### src/rtl/eeprom_prgm_loader.sv
// eeprom_prgm_loader
// Copies words 0..LAST_ADDR from an I2C EEPROM reader into program RAM
// while holding the CPU. Each word read is retried after a NACK or a
// timeout; the load aborts once the retries for a word run out.
//
// Ports
//   CLK, RESET          clock, synchronous active-high reset
//   GO, LAST_ADDR       start request and final word address (latched on GO)
//   RD_REQ, WORD_ADDR   one-cycle read strobe and word address to the reader
//   RD_DONE, RD_ERR     reader completion / NACK pulses
//   EEPROM_DATA         byte returned with RD_DONE
//   RAM_ADDR, RAM_DATA  program RAM write address and data
//   RAM_WE              one-cycle RAM write enable
//   HLT                 CPU hold (low only after a completed load)
//   BUSY                load in progress
//   DONE, ERR           sticky completion / failure flags
//   CHECKSUM            mod-256 sum of the bytes written by this load
module eeprom_prgm_loader #(
  parameter int unsigned TIMEOUT_CYCLES = 1023,
  parameter int unsigned RETRIES        = 2
) (
  input  logic       CLK,
  input  logic       RESET,
  input  logic       GO,
  input  logic [3:0] LAST_ADDR,
  output logic       RD_REQ,
  output logic [3:0] WORD_ADDR,
  input  logic       RD_DONE,
  input  logic       RD_ERR,
  input  logic [7:0] EEPROM_DATA,
  output logic [3:0] RAM_ADDR,
  output logic [7:0] RAM_DATA,
  output logic       RAM_WE,
  output logic       HLT,
  output logic       BUSY,
  output logic       DONE,
  output logic       ERR,
  output logic [7:0] CHECKSUM
);

  localparam int unsigned AW = 4;
  localparam int unsigned DW = 8;
  localparam int unsigned TW = (TIMEOUT_CYCLES > 0) ? $clog2(TIMEOUT_CYCLES + 1) : 1;
  localparam int unsigned RW = (RETRIES > 0) ? $clog2(RETRIES + 1) : 1;

  typedef enum logic [2:0] {
    S_IDLE,
    S_REQ,
    S_WAIT,
    S_WRITE,
    S_FIN,
    S_FAIL
  } state_t;

  state_t        state;
  logic [AW-1:0] addr;
  logic [AW-1:0] last;
  logic [TW-1:0] timer;
  logic [RW-1:0] retry;

  // Loader FSM; all outputs are registered and change together with the state.
  always_ff @(posedge CLK) begin
    if (RESET) begin
      state     <= S_IDLE;
      addr      <= '0;
      last      <= '0;
      timer     <= '0;
      retry     <= '0;
      RD_REQ    <= 1'b0;
      WORD_ADDR <= '0;
      RAM_ADDR  <= '0;
      RAM_DATA  <= '0;
      RAM_WE    <= 1'b0;
      HLT       <= 1'b1;
      BUSY      <= 1'b0;
      DONE      <= 1'b0;
      ERR       <= 1'b0;
      CHECKSUM  <= '0;
    end else begin
      // Strobes are single-cycle unless re-asserted below.
      RD_REQ <= 1'b0;
      RAM_WE <= 1'b0;

      case (state)
        S_IDLE, S_FIN, S_FAIL: begin
          if (GO) begin
            addr      <= '0;
            retry     <= '0;
            last      <= LAST_ADDR;
            CHECKSUM  <= '0;
            DONE      <= 1'b0;
            ERR       <= 1'b0;
            HLT       <= 1'b1;
            BUSY      <= 1'b1;
            RD_REQ    <= 1'b1;
            WORD_ADDR <= '0;
            state     <= S_REQ;
          end
        end

        S_REQ: begin
          timer <= '0;
          state <= S_WAIT;
        end

        S_WAIT: begin
          timer <= TW'(timer + 1'b1);
          // An error pulse wins over a simultaneous completion.
          if (RD_ERR || (!RD_DONE && (timer == TW'(TIMEOUT_CYCLES)))) begin
            if (retry < RW'(RETRIES)) begin
              retry     <= RW'(retry + 1'b1);
              RD_REQ    <= 1'b1;
              WORD_ADDR <= addr;
              state     <= S_REQ;
            end else begin
              ERR   <= 1'b1;
              HLT   <= 1'b1;
              BUSY  <= 1'b0;
              state <= S_FAIL;
            end
          end else if (RD_DONE) begin
            // RAM_DATA doubles as the latched byte for the checksum.
            RAM_DATA <= EEPROM_DATA;
            RAM_ADDR <= addr;
            RAM_WE   <= 1'b1;
            state    <= S_WRITE;
          end
        end

        S_WRITE: begin
          CHECKSUM <= DW'(CHECKSUM + RAM_DATA);
          if (addr == last) begin
            DONE  <= 1'b1;
            HLT   <= 1'b0;
            BUSY  <= 1'b0;
            state <= S_FIN;
          end else begin
            addr      <= AW'(addr + 1'b1);
            retry     <= '0;
            RD_REQ    <= 1'b1;
            WORD_ADDR <= AW'(addr + 1'b1);
            state     <= S_REQ;
          end
        end

        default: begin
          HLT   <= 1'b1;
          BUSY  <= 1'b0;
          state <= S_IDLE;
        end
      endcase
    end
  end

endmodule

### config.mk
export PLATFORM = ihp-sg13g2
export DESIGN_NAME = eeprom_prgm_loader
export DESIGN_NICKNAME = d
export VERILOG_FILES = /design/src/rtl/eeprom_prgm_loader.sv
export SDC_FILE = /design/constraint.sdc
export NUM_CORES = 1
export LEC_CHECK = 0
export CORE_MARGIN = 18
export CORE_UTILIZATION = 25
export DETAILED_ROUTE_END_ITERATION = 12
export DONT_BUFFER_PORTS = 1
export PLACE_DENSITY = 0.43
export SYNTH_ARGS = -nofsm -noshare
export SYNTH_HDL_FRONTEND = slang
export SYNTH_SLANG_ARGS = --single-unit
### constraint.sdc
create_clock -name CLK -period 2.9 [get_ports CLK]
set_input_delay 0.29 -clock CLK [delete_from_list [all_inputs] [get_ports CLK]]
set_output_delay 0.29 -clock CLK [all_outputs]
set_load 0.01 [all_outputs]
* Word-level counts from Yosys, hierarchy flattened *
Index checks and enable logic that the tools add are counted.

word-level totals
  flip-flop bits (word level) = 53
  latch bits = 0
  memory bits (writable) = 0
  bits in read-only memories = 0
  input port bits = 17
  memories kept = 0

operators by class
  add/sub/neg operators = 4
  multiply operators = 0
  div/mod/pow operators = 0
  order comparisons = 1
  eq/ne operators = 14
  shift operators = 0
  multiplexer cells = 38
  bitwise logic cells = 3
  reduce and logical (&&, ||, !) cells = 19

operators with widths
  operator                 count
  $pmux W10 S2             1
  $mux W4                  4
  $pmux W8 S2              1
  $mux W3                  5
  $mux W1                  13
  $ne A2 B2 Y1 const B     6
  $pmux W3 S4              1
  $pmux W4 S3              1
  $add A10 B1 Y10 const B  1
  $eq A10 B10 Y1 const B   1
  $reduce_and A5 Y1        2
  $reduce_and A3 Y1        3
  $add A8 B8 Y8            1
  $mux W2                  4
  $mux W8                  1
  $pmux W1 S4              2
  $pmux W4 S2              1
  $eq A3 B2 Y1 const B     2
  $eq A3 B3 Y1 const B     2
  $pmux W2 S3              1
  $reduce_and A2 Y1        3
  $reduce_bool A2 Y1       3
  $reduce_or A3 Y1         2
  $add A4 B1 Y4 const B    1
  other kinds (14)         17

* Depth between registers and ports, before layout *
Gate-level depths: netlist of run 1.

  depth in word-level cells = 5
  gate-level depth with buffers = 9
  depth with buffers taken out = 7

* Least setup slack after synthesis of run 1 *
OpenSTA, ideal clock, no wires.

  path kind = reg2reg
  from = register RAM_DATA[0]
  to = register CHECKSUM[5]
  setup time = 0.127 ns
  data arrival time = 1.094 ns
  setup slack = 1.679 ns
  stages on the path, launching flop included = 8
  path buffers = 0
  cells stage by stage = dfrbpq_1 -> a22oi_1 -> nor2_1 -> a221oi_1 -> nor2_1 -> a221oi_1 -> mux2_1 -> a21oi_1

between the ends
  word-level cells in the longest chain between the ends = 2

RTL lines
  what                    RTL line  RTL
  from (decl)             32        output logic [7:0] RAM_DATA,
  from (signal assigned)  72        RAM_DATA <= '0;
  from (signal assigned)  123       RAM_DATA <= EEPROM_DATA;
  $add A8 B8 Y8           131       CHECKSUM <= DW'(CHECKSUM + RAM_DATA);
  $pmux W8 S2             84        case (state)
  to (signal assigned)    131
  to (decl)               38        output logic [7:0] CHECKSUM

No other way between the ends.
A chain may end at the register's enable or synchronous reset.

* Worst setup path in the final report of run 1 *
  from = register state[0]
  to = register CHECKSUM[5]

between the ends
  word-level cells in the longest chain between the ends = 4
  elaborated cells on any way between the ends = 9

RTL lines
  what                                                                        RTL line  RTL
  from (decl)                                                                 55        state_t state;
  from (signal assigned)                                                      64        state <= S_IDLE;
  from (signal assigned)                                                      97        state <= S_REQ;
  from (signal assigned)                                                      103       state <= S_WAIT;
  $eq A3 B3 Y1 / $logic_not A3 Y1 (equally long branches)                     84
  $reduce_or A3 Y1                                                            84
  $ne A2 B2 Y1 (no source line) / $reduce_bool A2 Y1 (equally long branches)  -
  $reduce_and A2 Y1 (no source line)                                          -

Parallel ways exist; a longest one is shown, timed or not.

==> impl_metrics.json, run 1 <==
{
  "ios": 47,
  "cp_max_fo": 8,
  "fill_cells": 1530,
  "layout.nets": 454,
  "finalHoldViolCount": 0,
  "crit_chain": "buf_1 > nor2b_2 > buf_1 > and2_1 > buf_1 > nand2_1 > a21o_1 > mux2_1 > a21oi_1",
  "synthFlopType": "dfrbpq_1",
  "start_util_pct": 25.6,
  "top_usage_layer": "Metal2",
  "crit_buf_inv": 3,
  "synth_top_area_cell": "dfrbpq_1",
  "start_kind": "flop",
  "synth_top_area_share_pct": 45.9,
  "area_delta_synth_final_pct": 8.88,
  "ctsResizeCount": 0,
  "outcome": "finished, final reports clean",
  "grt_pass1_vias": 2652,
  "syn_avg_cell_area_um2": 15.0,
  "syn_inst": 378,
  "criticalPathCategory": "reg -> reg",
  "cts_tree": "built",
  "drt_pass1_iterations": 4,
  "io_buffers": 0,
  "drv_fanout": 0,
  "critPathArrivalTime_ps": 1650,
  "yosysSeqAreaShare_pct": 45.9,
  "placed_cell_area_um2": 5930,
  "die-height_um": 186,
  "final_cell_area_um2": 6160,
  "fin_crit_ps": 1590,
  "drt_iter0_drc": 104,
  "cts_hold_buffers": 0,
  "wl_per_cell_um": 26.4,
  "clk_latency_ps": 190,
  "drive_gt1_share_pct": 5.48,
  "maxSlewViolCount": 0,
  "endpoint_kind": "flop",
  "max_slew_margin_pct": 82.1,
  "dp_hpwl_um": 8710,
  "grt_antenna_before_repair": 0,
  "ys_ff_latch": 53,
  "yosys-top-cells-area": "dfrbpq_1 (46%), nand2_1 (7.6%), a21oi_1 (7.5%)",
  "yosysUniqueCellTypes": 35,
  "fin_worst_skew_ps": 2.61,
  "ant_nets": 0,
  "grt_max_degree": 55,
  "critPathRequiredTime_ps": 2960,
  "finalSetupViolations": 0,
  "num_vias": 2664,
  "synth_area_um2": 5660,
  "powerDensity_nw_per_um2": 258,
  "cts_buffer_depth": 2,
  "routabilityCongestion": 0.477,
  "drc": 0,
  "grt_usage_pct": 4.70,
  "avgViaCountPerCell": 6.08,
  "ir_worst_vdd_mv": 9.07,
  "grtUsagemetal4_pct": 0,
  "critPathSlowestCell": "and2_1",
  "metal3_usage_pct": 7.66,
  "grt_pass1_wl_um": 17900,
  "num_antenna_cells": 0,
  "grt-ovfl-total": 0,
  "leakagePower_nw": 1010,
  "rows": 39,
  "clock_sinks": 53,
  "clk_pin_slew_ps": 30,
  "cts_setup_buffers": 0,
  "hold_class": "in -> reg",
  "well_tap_count": 0,
  "power_mw": 1.59,
  "die_x_um": 186,
  "core_area_um2": 22100,
  "gr-usage-metal2_pct": 11.5,
  "path_common_cell": "buf_1",
  "cts_buffers": 9,
  "ys.warnings.count": 1,
  "clockRootBuffer": "buf_8",
  "rsz0062_at_grt": "no",
  "worst_pin_slew_ps": 448,
  "drv_cap": 0,
  "cp_top_family": "buffers and inverters",
  "drt_wl_total_um": 11600,
  "setup_total_negative_slack_ps": 0,
  "h-tree-depth": 3,
  "critical_path.max_stage_delay_ps": 220,
  "max_freq_mhz": 629,
  "dieArea_um2": 34800,
  "final.period_utilization_pct": 54.8
}
[power breakdown]
part	internal [mW]	switching [mW]
clock	0.232	0.195
sequential	1.01	0.0128
combinational	0.0430	0.0900
total	1.29	0.298
[state kept, by name, indices dropped and copies added, names as in the netlist, 2 cells and up]
| signal | count |
|---|---|
| timer | 10 |
| RAM_DATA | 8 |
| CHECKSUM | 8 |
| addr | 4 |
| RAM_ADDR | 4 |
| retry | 2 |
| WORD_ADDR | 4 |
| last | 4 |
| state | 3 |
[worst register-to-register path, delay by kind of cell (launching register included)]
family                 cells  stage delay, ps
AND/OR/NAND/NOR            3             450
buffers and inverters      3             520
AO/OA/AOI/OAI              2             190
multiplexers               1             110
flip-flops                 1             200
[per-stage QoR]
stage / instances / utilization, % / worst slack (ps) / hold slack [ps]
6_report: 438 / 27.9 / 1310 / 161
3_3_place_gp: 426 / 26.9 / 1350 / 300
3_5_place_dp: 426 / 26.9 / 1330 / 302
2_1_floorplan: 430 / - / 1680 / 286
4_1_cts: 438 / 27.9 / 1320 / 168
5_1_grt: 438 / 27.9 / 1150 / 156
[final cells by class]
class	count	area [um^2]	share of cell area [%]
tie cells	53	385	6.24
repair buffers	18	131	2.12
inverters	12	65.3	1.06
clock buffers	9	212	3.45
multi-input cells	290	2750	44.7
clock inverters	3	16.3	0.265
flip-flops and latches	53	2600	42.2
[worst paths after layout]
path	end	from	cells past startpoint	slack [ps]
worst min-delay path	RAM_ADDR[1]	RESET	1	160
worst max register to register	CHECKSUM[5]	state[0]	9	1310
worst min register to register	last[2]	last[2]	2	300
worst max-delay path	CHECKSUM[5]	state[0]	9	1310
[synthesized netlist by cell type (all sizes together) (2+ instances only)]
cell type   n
a21o        4
a21oi      49
a221oi      8
a22oi      12
and2       11
and3        3
buf        22
dfrbpq     53
inv        12
mux2        4
nand2      59
nand2b      4
nand3      10
nand3b      7
nand4       3
nor2       45
nor2b      12
nor3        9
nor4        2
o21ai      26
or2         4
or3         3
xnor2      11
xor2        2
[logic make-up (layout without fill, tap and decap cells)]
logic type | Yosys count | count (layout) | share of synthesized area, %
flip-flops | 53 | 53 | 45.9
XOR/XNOR | 13 | 13 | 3.34
other | 1 | 53 | 0.128
multiplexers | 4 | 4 | 1.28
AND/OR/NAND/NOR | 174 | 174 | 26.6
buffers and inverters | 34 | 42 | 5.29
AO/OA/AOI/OAI | 99 | 99 | 17.5
[per-layer routing]
| layer | part of all wire, % | routed length, um | up-vias |
|---|---|---|---|
| Metal1 | - | - | 1408 |
| Metal2 | 53 | 6110 | 1219 |
| Metal3 | 46 | 5310 | 37 |
| Metal4 | 1.4 | 166 | 0 |
| Metal5 | 0 | 0 | - |
[cells in the final DEF (no fill, tap or decap), drive strengths merged]
cell     n
tiehi   53
a221oi   8
inv     15
or3      3
nand2   59
o21ai   26
and4     1
or4      1
nand3   10
nand2b   4
and2    11
nor2b   12
nor3     9
or2      4
nor4     2
a21oi   49
dfrbpq  53
nand3b   7
nor2    45
xor2     2
buf     27
xnor2   11
nand4    3
and3     3
mux2     4
a22oi   12
a21o     4
Power figures use the tool's default switching activity.
==> inputs of run 2 (changes only) <==
- PLACE_DENSITY: 0.43 -> 0.44
- clock period: 2.9 -> 1.35 ns (I/O delays scaled with it)
==> impl_metrics.json, run 2 (same netlist as run 1, synthesis figures left out) <==
{
  "outcome": "finished, final reports clean",
  "start_kind": "flop",
  "fin_crit_ps": 1260,
  "die_x_um": 186,
  "routabilityCongestion": 0.459,
  "top_regs": "timer: 10 flops, CHECKSUM: 8 flops, RAM_DATA: 8 flops",
  "finalSetupViolations": 0,
  "critPathArrivalTime_ps": 1320,
  "area_delta_synth_final_pct": 13.4,
  "critical_path.max_stage_delay_ps": 220,
  "drv_fanout": 0,
  "wl_metal3_um": 5430,
  "top_register": "timer",
  "powerDensity_nw_per_um2": 534,
  "cp_top_family": "compound AO/OA/AOI/OAI gates",
  "clock_sinks": 53,
  "num_vias": 2700,
  "critPathRequiredTime_ps": 1420,
  "ir_worst_vdd_mv": 14.7,
  "ant_nets": 0,
  "leakagePower_nw": 988,
  "power_mw": 3.42,
  "crit_buf_inv": 0,
  "drc": 0,
  "largest_reg_flops": 10,
  "cp_max_fo": 5,
  "max_slew_margin_pct": 90.6,
  "post-route-worst-setup-slack_ps": 94.6,
  "core_area_um2": 22100,
  "clk_latency_ps": 190,
  "final_cell_mix": "nand2_1 (59), tiehi (53), dfrbpq_1 (47), a21oi_1 (47), nor2_1 (43)",
  "drv_cap": 0,
  "fin_worst_skew_ps": 6.75,
  "hold_class": "in -> reg",
  "grt_pass1_vias": 2822,
  "finalHoldViolCount": 0,
  "wl_per_cell_um": 25.3,
  "route.metal4.wl_um": 52,
  "ios": 47,
  "maxSlewViolCount": 0,
  "cts_buffers": 9,
  "num_antenna_cells": 0,
  "drt_pass1_iterations": 4,
  "hold-worst-slack_ps": 5.89,
  "drive_gt1_share_pct": 8.12,
  "dieArea_um2": 34800,
  "final.period_utilization_pct": 93.0,
  "criticalPathCategory": "reg -> reg",
  "cts_buffer_depth": 2,
  "layout.nets": 484,
  "h-tree-depth": 3,
  "max_freq_mhz": 797,
  "dp.cells": 449,
  "drt_iter0_drc": 137,
  "start_util_pct": 25.6,
  "io_buffers": 0,
  "clk_pin_slew_ps": 40,
  "clockRootBuffer": "buf_8",
  "rsz0062_at_grt": "yes",
  "fin_cells": 468,
  "drt_wl_total_um": 11800,
  "die-height_um": 186,
  "well_tap_count": 0,
  "avgViaCountPerCell": 5.77,
  "endpoint_kind": "flop",
  "grt_antenna_before_repair": 0,
  "worst_pin_slew_ps": 235,
  "cts_tree": "built",
  "grt-ovfl-total": 0,
  "rows": 39,
  "wl_metal2_um": 6330,
  "grt_pass1_wl_um": 18800,
  "grt_usage_pct": 4.83,
  "grt_max_degree": 55,
  "dp_hpwl_um": 8830,
  "final_common_cell": "nand2_1",
  "critPathSlowestCell": "a221oi_1",
  "crit_chain": "a22oi_1 > nor2_1 > a221oi_1 > nor2_1 > a221oi_1 > mux2_1 > a21oi_1",
  "place_ws_ps": 34.7
}
## run 2: cell types whose count changed in the layout (fill, tap and decap cells not counted), sizes merged
cell,before,now
buf,27,57
## run 2: repair_timing
item                       in CTS  in global routing
setup endpoints to repair       0                 14
hold buffers                    0                  0
gates resized for setup         0                  8
setup buffers                   0                  7
## run 2: metal layers
| metal | GRT usage [%] | vias up | share of wire [%] |
|---|---|---|---|
| Metal5 | 0 | - | 0 |
| Metal4 | 0 | 0 | 0.44 |
| Metal3 | 8.11 | 19 | 46 |
| Metal2 | 11.5 | 1217 | 54 |
| Metal1 | - | 1464 | - |
## run 2: area by class of cell
cell class              instances  area [um^2]
fillers                      1540        15700
multi-input cells             290         2750
flip-flops and latches         53         2610
tie cells                      53          385
repair buffers                 48          377
clock buffers                   9          212
inverters                      12         65.3
clock inverters                 3         16.3
## run 2: where the power goes
part / internal [mW] / total (mW) / switching (mW)
logic: 0.107 / 0.304 / 0.197
clock network: 0.498 / 0.914 / 0.415
registers: 2.18 / 2.21 / 0.0257
total: 2.79 / 3.42 / 0.638
## run 2: final timing paths
check,from,end,slack (ps),depth (start not counted)
hold reg to reg,last[1],last[1],310,2
setup / recovery,CHECKSUM[1],CHECKSUM[5],90,7
setup reg to reg,CHECKSUM[1],CHECKSUM[5],90,7
hold / removal,RESET,CHECKSUM[4],6,1
## run 2: metrics by stage
step	setup TNS [ps]	util [%]	area [um^2]
6_report	0	29.1	6420
2_1_floorplan	0	-	6030
5_1_grt	-11.8	29.1	6420
4_1_cts	0	28.7	6340
3_3_place_gp	0	27.7	6110
3_5_place_dp	0	27.7	6110
## run 2: worst reg2reg max path, delay by kind of cell, from the launching register on
family	cells	stage delay [ps]
AO/OA/AOI/OAI	4	540
AND/OR/NAND/NOR	2	210
flip-flops	1	200
multiplexers	1	200
==> inputs of run 3 (changes only) <==
- PLACE_DENSITY: 0.44 -> 0.43
- clock period: 1.35 -> 1.2 ns (I/O delays scaled with it)
==> impl_metrics.json, run 3 (same netlist as run 1, synthesis figures left out) <==
{
  "dp_hpwl_um": 9280,
  "top_regs": "timer: 10 flops, CHECKSUM: 8 flops, RAM_DATA: 8 flops",
  "multi_input_area_um2": 2810,
  "worst_pin_slew_ps": 210,
  "area_delta_synth_final_pct": 19.2,
  "num_vias": 2793,
  "clockRootBuffer": "buf_8",
  "leakagePower_nw": 971,
  "grt_antenna_before_repair": 0,
  "max_slew_margin_pct": 91.6,
  "path_common_cell": "a221oi_1",
  "layout.nets": 517,
  "num_antenna_cells": 0,
  "hold_class": "in -> reg",
  "fin_worst_skew_ps": 2.82,
  "rsz0062_at_grt": "yes",
  "cts_tree": "built",
  "grt-ovfl-total": 0,
  "dieArea_um2": 34800,
  "clk_pin_slew_ps": 30,
  "final_common_cell": "buf_1",
  "grt_pass1_wl_um": 19400,
  "maxSlewViolCount": 0,
  "criticalPathCategory": "reg -> reg",
  "avgViaCountPerCell": 5.57,
  "final.period_utilization_pct": 103,
  "crit_buf_inv": 1,
  "critPathSlowestCell": "dfrbpq_1",
  "largest_reg_flops": 10,
  "wl_per_cell_um": 24.4,
  "start_util_pct": 25.6,
  "drive_gt1_share_pct": 10.6,
  "ir_worst_vdd_mv": 10.8,
  "sequential_cell_area_um2": 2610,
  "h-tree-depth": 3,
  "crit_chain": "nor2_1 > nor3_1 > a221oi_1 > buf_2 > a221oi_1 > or3_1 > nand3_1 > a21oi_1",
  "final_cell_mix": "buf_1 (69), nand2_1 (59), tiehi (53)",
  "cts_buffer_depth": 2,
  "fill_cells": 1522,
  "critPathArrivalTime_ps": 1290,
  "grt_usage_pct": 4.95,
  "critical_path.max_stage_delay_ps": 230,
  "die-height_um": 186,
  "power_mw": 3.89,
  "cp_top_family": "simple AND/OR/NAND/NOR gates",
  "ios": 47,
  "critPathRequiredTime_ps": 1250,
  "post-route-worst-setup-slack_ps": -38.1,
  "rows": 39,
  "powerDensity_nw_per_um2": 577,
  "finalSetupViolations": 3,
  "violations": "negative hold slack, negative setup slack",
  "place_ws_ps": -90.7,
  "grt_pass1_vias": 2992,
  "top_register": "timer",
  "hold-worst-slack_ps": -6.29,
  "max_freq_mhz": 808,
  "core_area_um2": 22100,
  "drt_wl_total_um": 12200,
  "fin_crit_ps": 1240,
  "endpoint_kind": "flop",
  "drv_fanout": 0,
  "well_tap_count": 0,
  "ant_nets": 0,
  "die_x_um": 186,
  "cts_buffers": 9,
  "cts_hold_buffers": 0,
  "io_buffers": 0,
  "drt_pass1_iterations": 4,
  "cp_max_fo": 6,
  "drv_cap": 0,
  "drt_iter0_drc": 61,
  "drc": 0,
  "start_kind": "flop",
  "clk_latency_ps": 180,
  "outcome": "finished with violations",
  "clock_sinks": 53,
  "grt_max_degree": 55,
  "finalHoldViolCount": 8,
  "routabilityCongestion": 0.469
}
==> run 3: area by class of cell <==
type / instances / area share [%]
Multi-Input combinational cell: 290 / 41.7
Sequential cell: 53 / 38.7
Clock inverter: 3 / 0.242
Timing Repair Buffer: 81 / 9.55
Clock buffer: 9 / 3.15
Tie cell: 53 / 5.71
Inverter: 12 / 0.969
==> run 3: power by group <==
group / switching [mW] / total [mW] / internal [mW]
logic: 0.242 / 0.396 / 0.154
registers: 0.0271 / 2.48 / 2.45
clock network: 0.454 / 1.02 / 0.560
total: 0.724 / 3.89 / 3.17
==> run 3: final timing paths <==
check	startpoint	end	slack, ps	depth (start not counted)
worst max register to register	RAM_DATA[2]	CHECKSUM[7]	-40	8
worst max-delay path	RAM_DATA[2]	CHECKSUM[7]	-40	8
worst min register to register	last[2]	last[2]	300	2
worst min-delay path	RESET	CHECKSUM[4]	-6	1
==> run 3: routing by layer <==
metal	part of all wire [%]	global-route usage [%]	wire length, um
Metal5	0	0	0
Metal2	54	11.8	6590
Metal4	0.40	0	49
Metal3	46	8.37	5600
==> run 3: through the flow <==
stage / utilization [%] / TNS [ps] / hold WS [ps] / cells / area [um^2]
after floorplan: - / -21.2 / 226 / 430 / 6030
after global placement: 28.7 / -177 / 201 / 478 / 6350
after detailed placement: 28.7 / -255 / 201 / 478 / 6350
after CTS: 30.0 / -105 / 2.16 / 494 / 6620
after global routing: 30.5 / -922 / -10.7 / 501 / 6740
final: 30.5 / -60.6 / -6.29 / 501 / 6740
==> run 3: worst register-to-register path, delay by kind of cell, from the launching register on <==
| family | cells | stage delay (ps) |
|---|---|---|
| AND/OR/NAND/NOR | 4 | 380 |
| buffers and inverters | 1 | 120 |
| flip-flops | 1 | 230 |
| AO/OA/AOI/OAI | 3 | 370 |
==> run 3: repair_timing <==
| action | in CTS | in global routing |
|---|---|---|
| cloned | 0 | 0 |
| pin swaps | 8 | 9 |
| endpoints found under the setup margin | 8 | 21 |
| setup buffers | 4 | 7 |
| resized for setup | 4 | 20 |
| hold endpoints to repair | 0 | 6 |
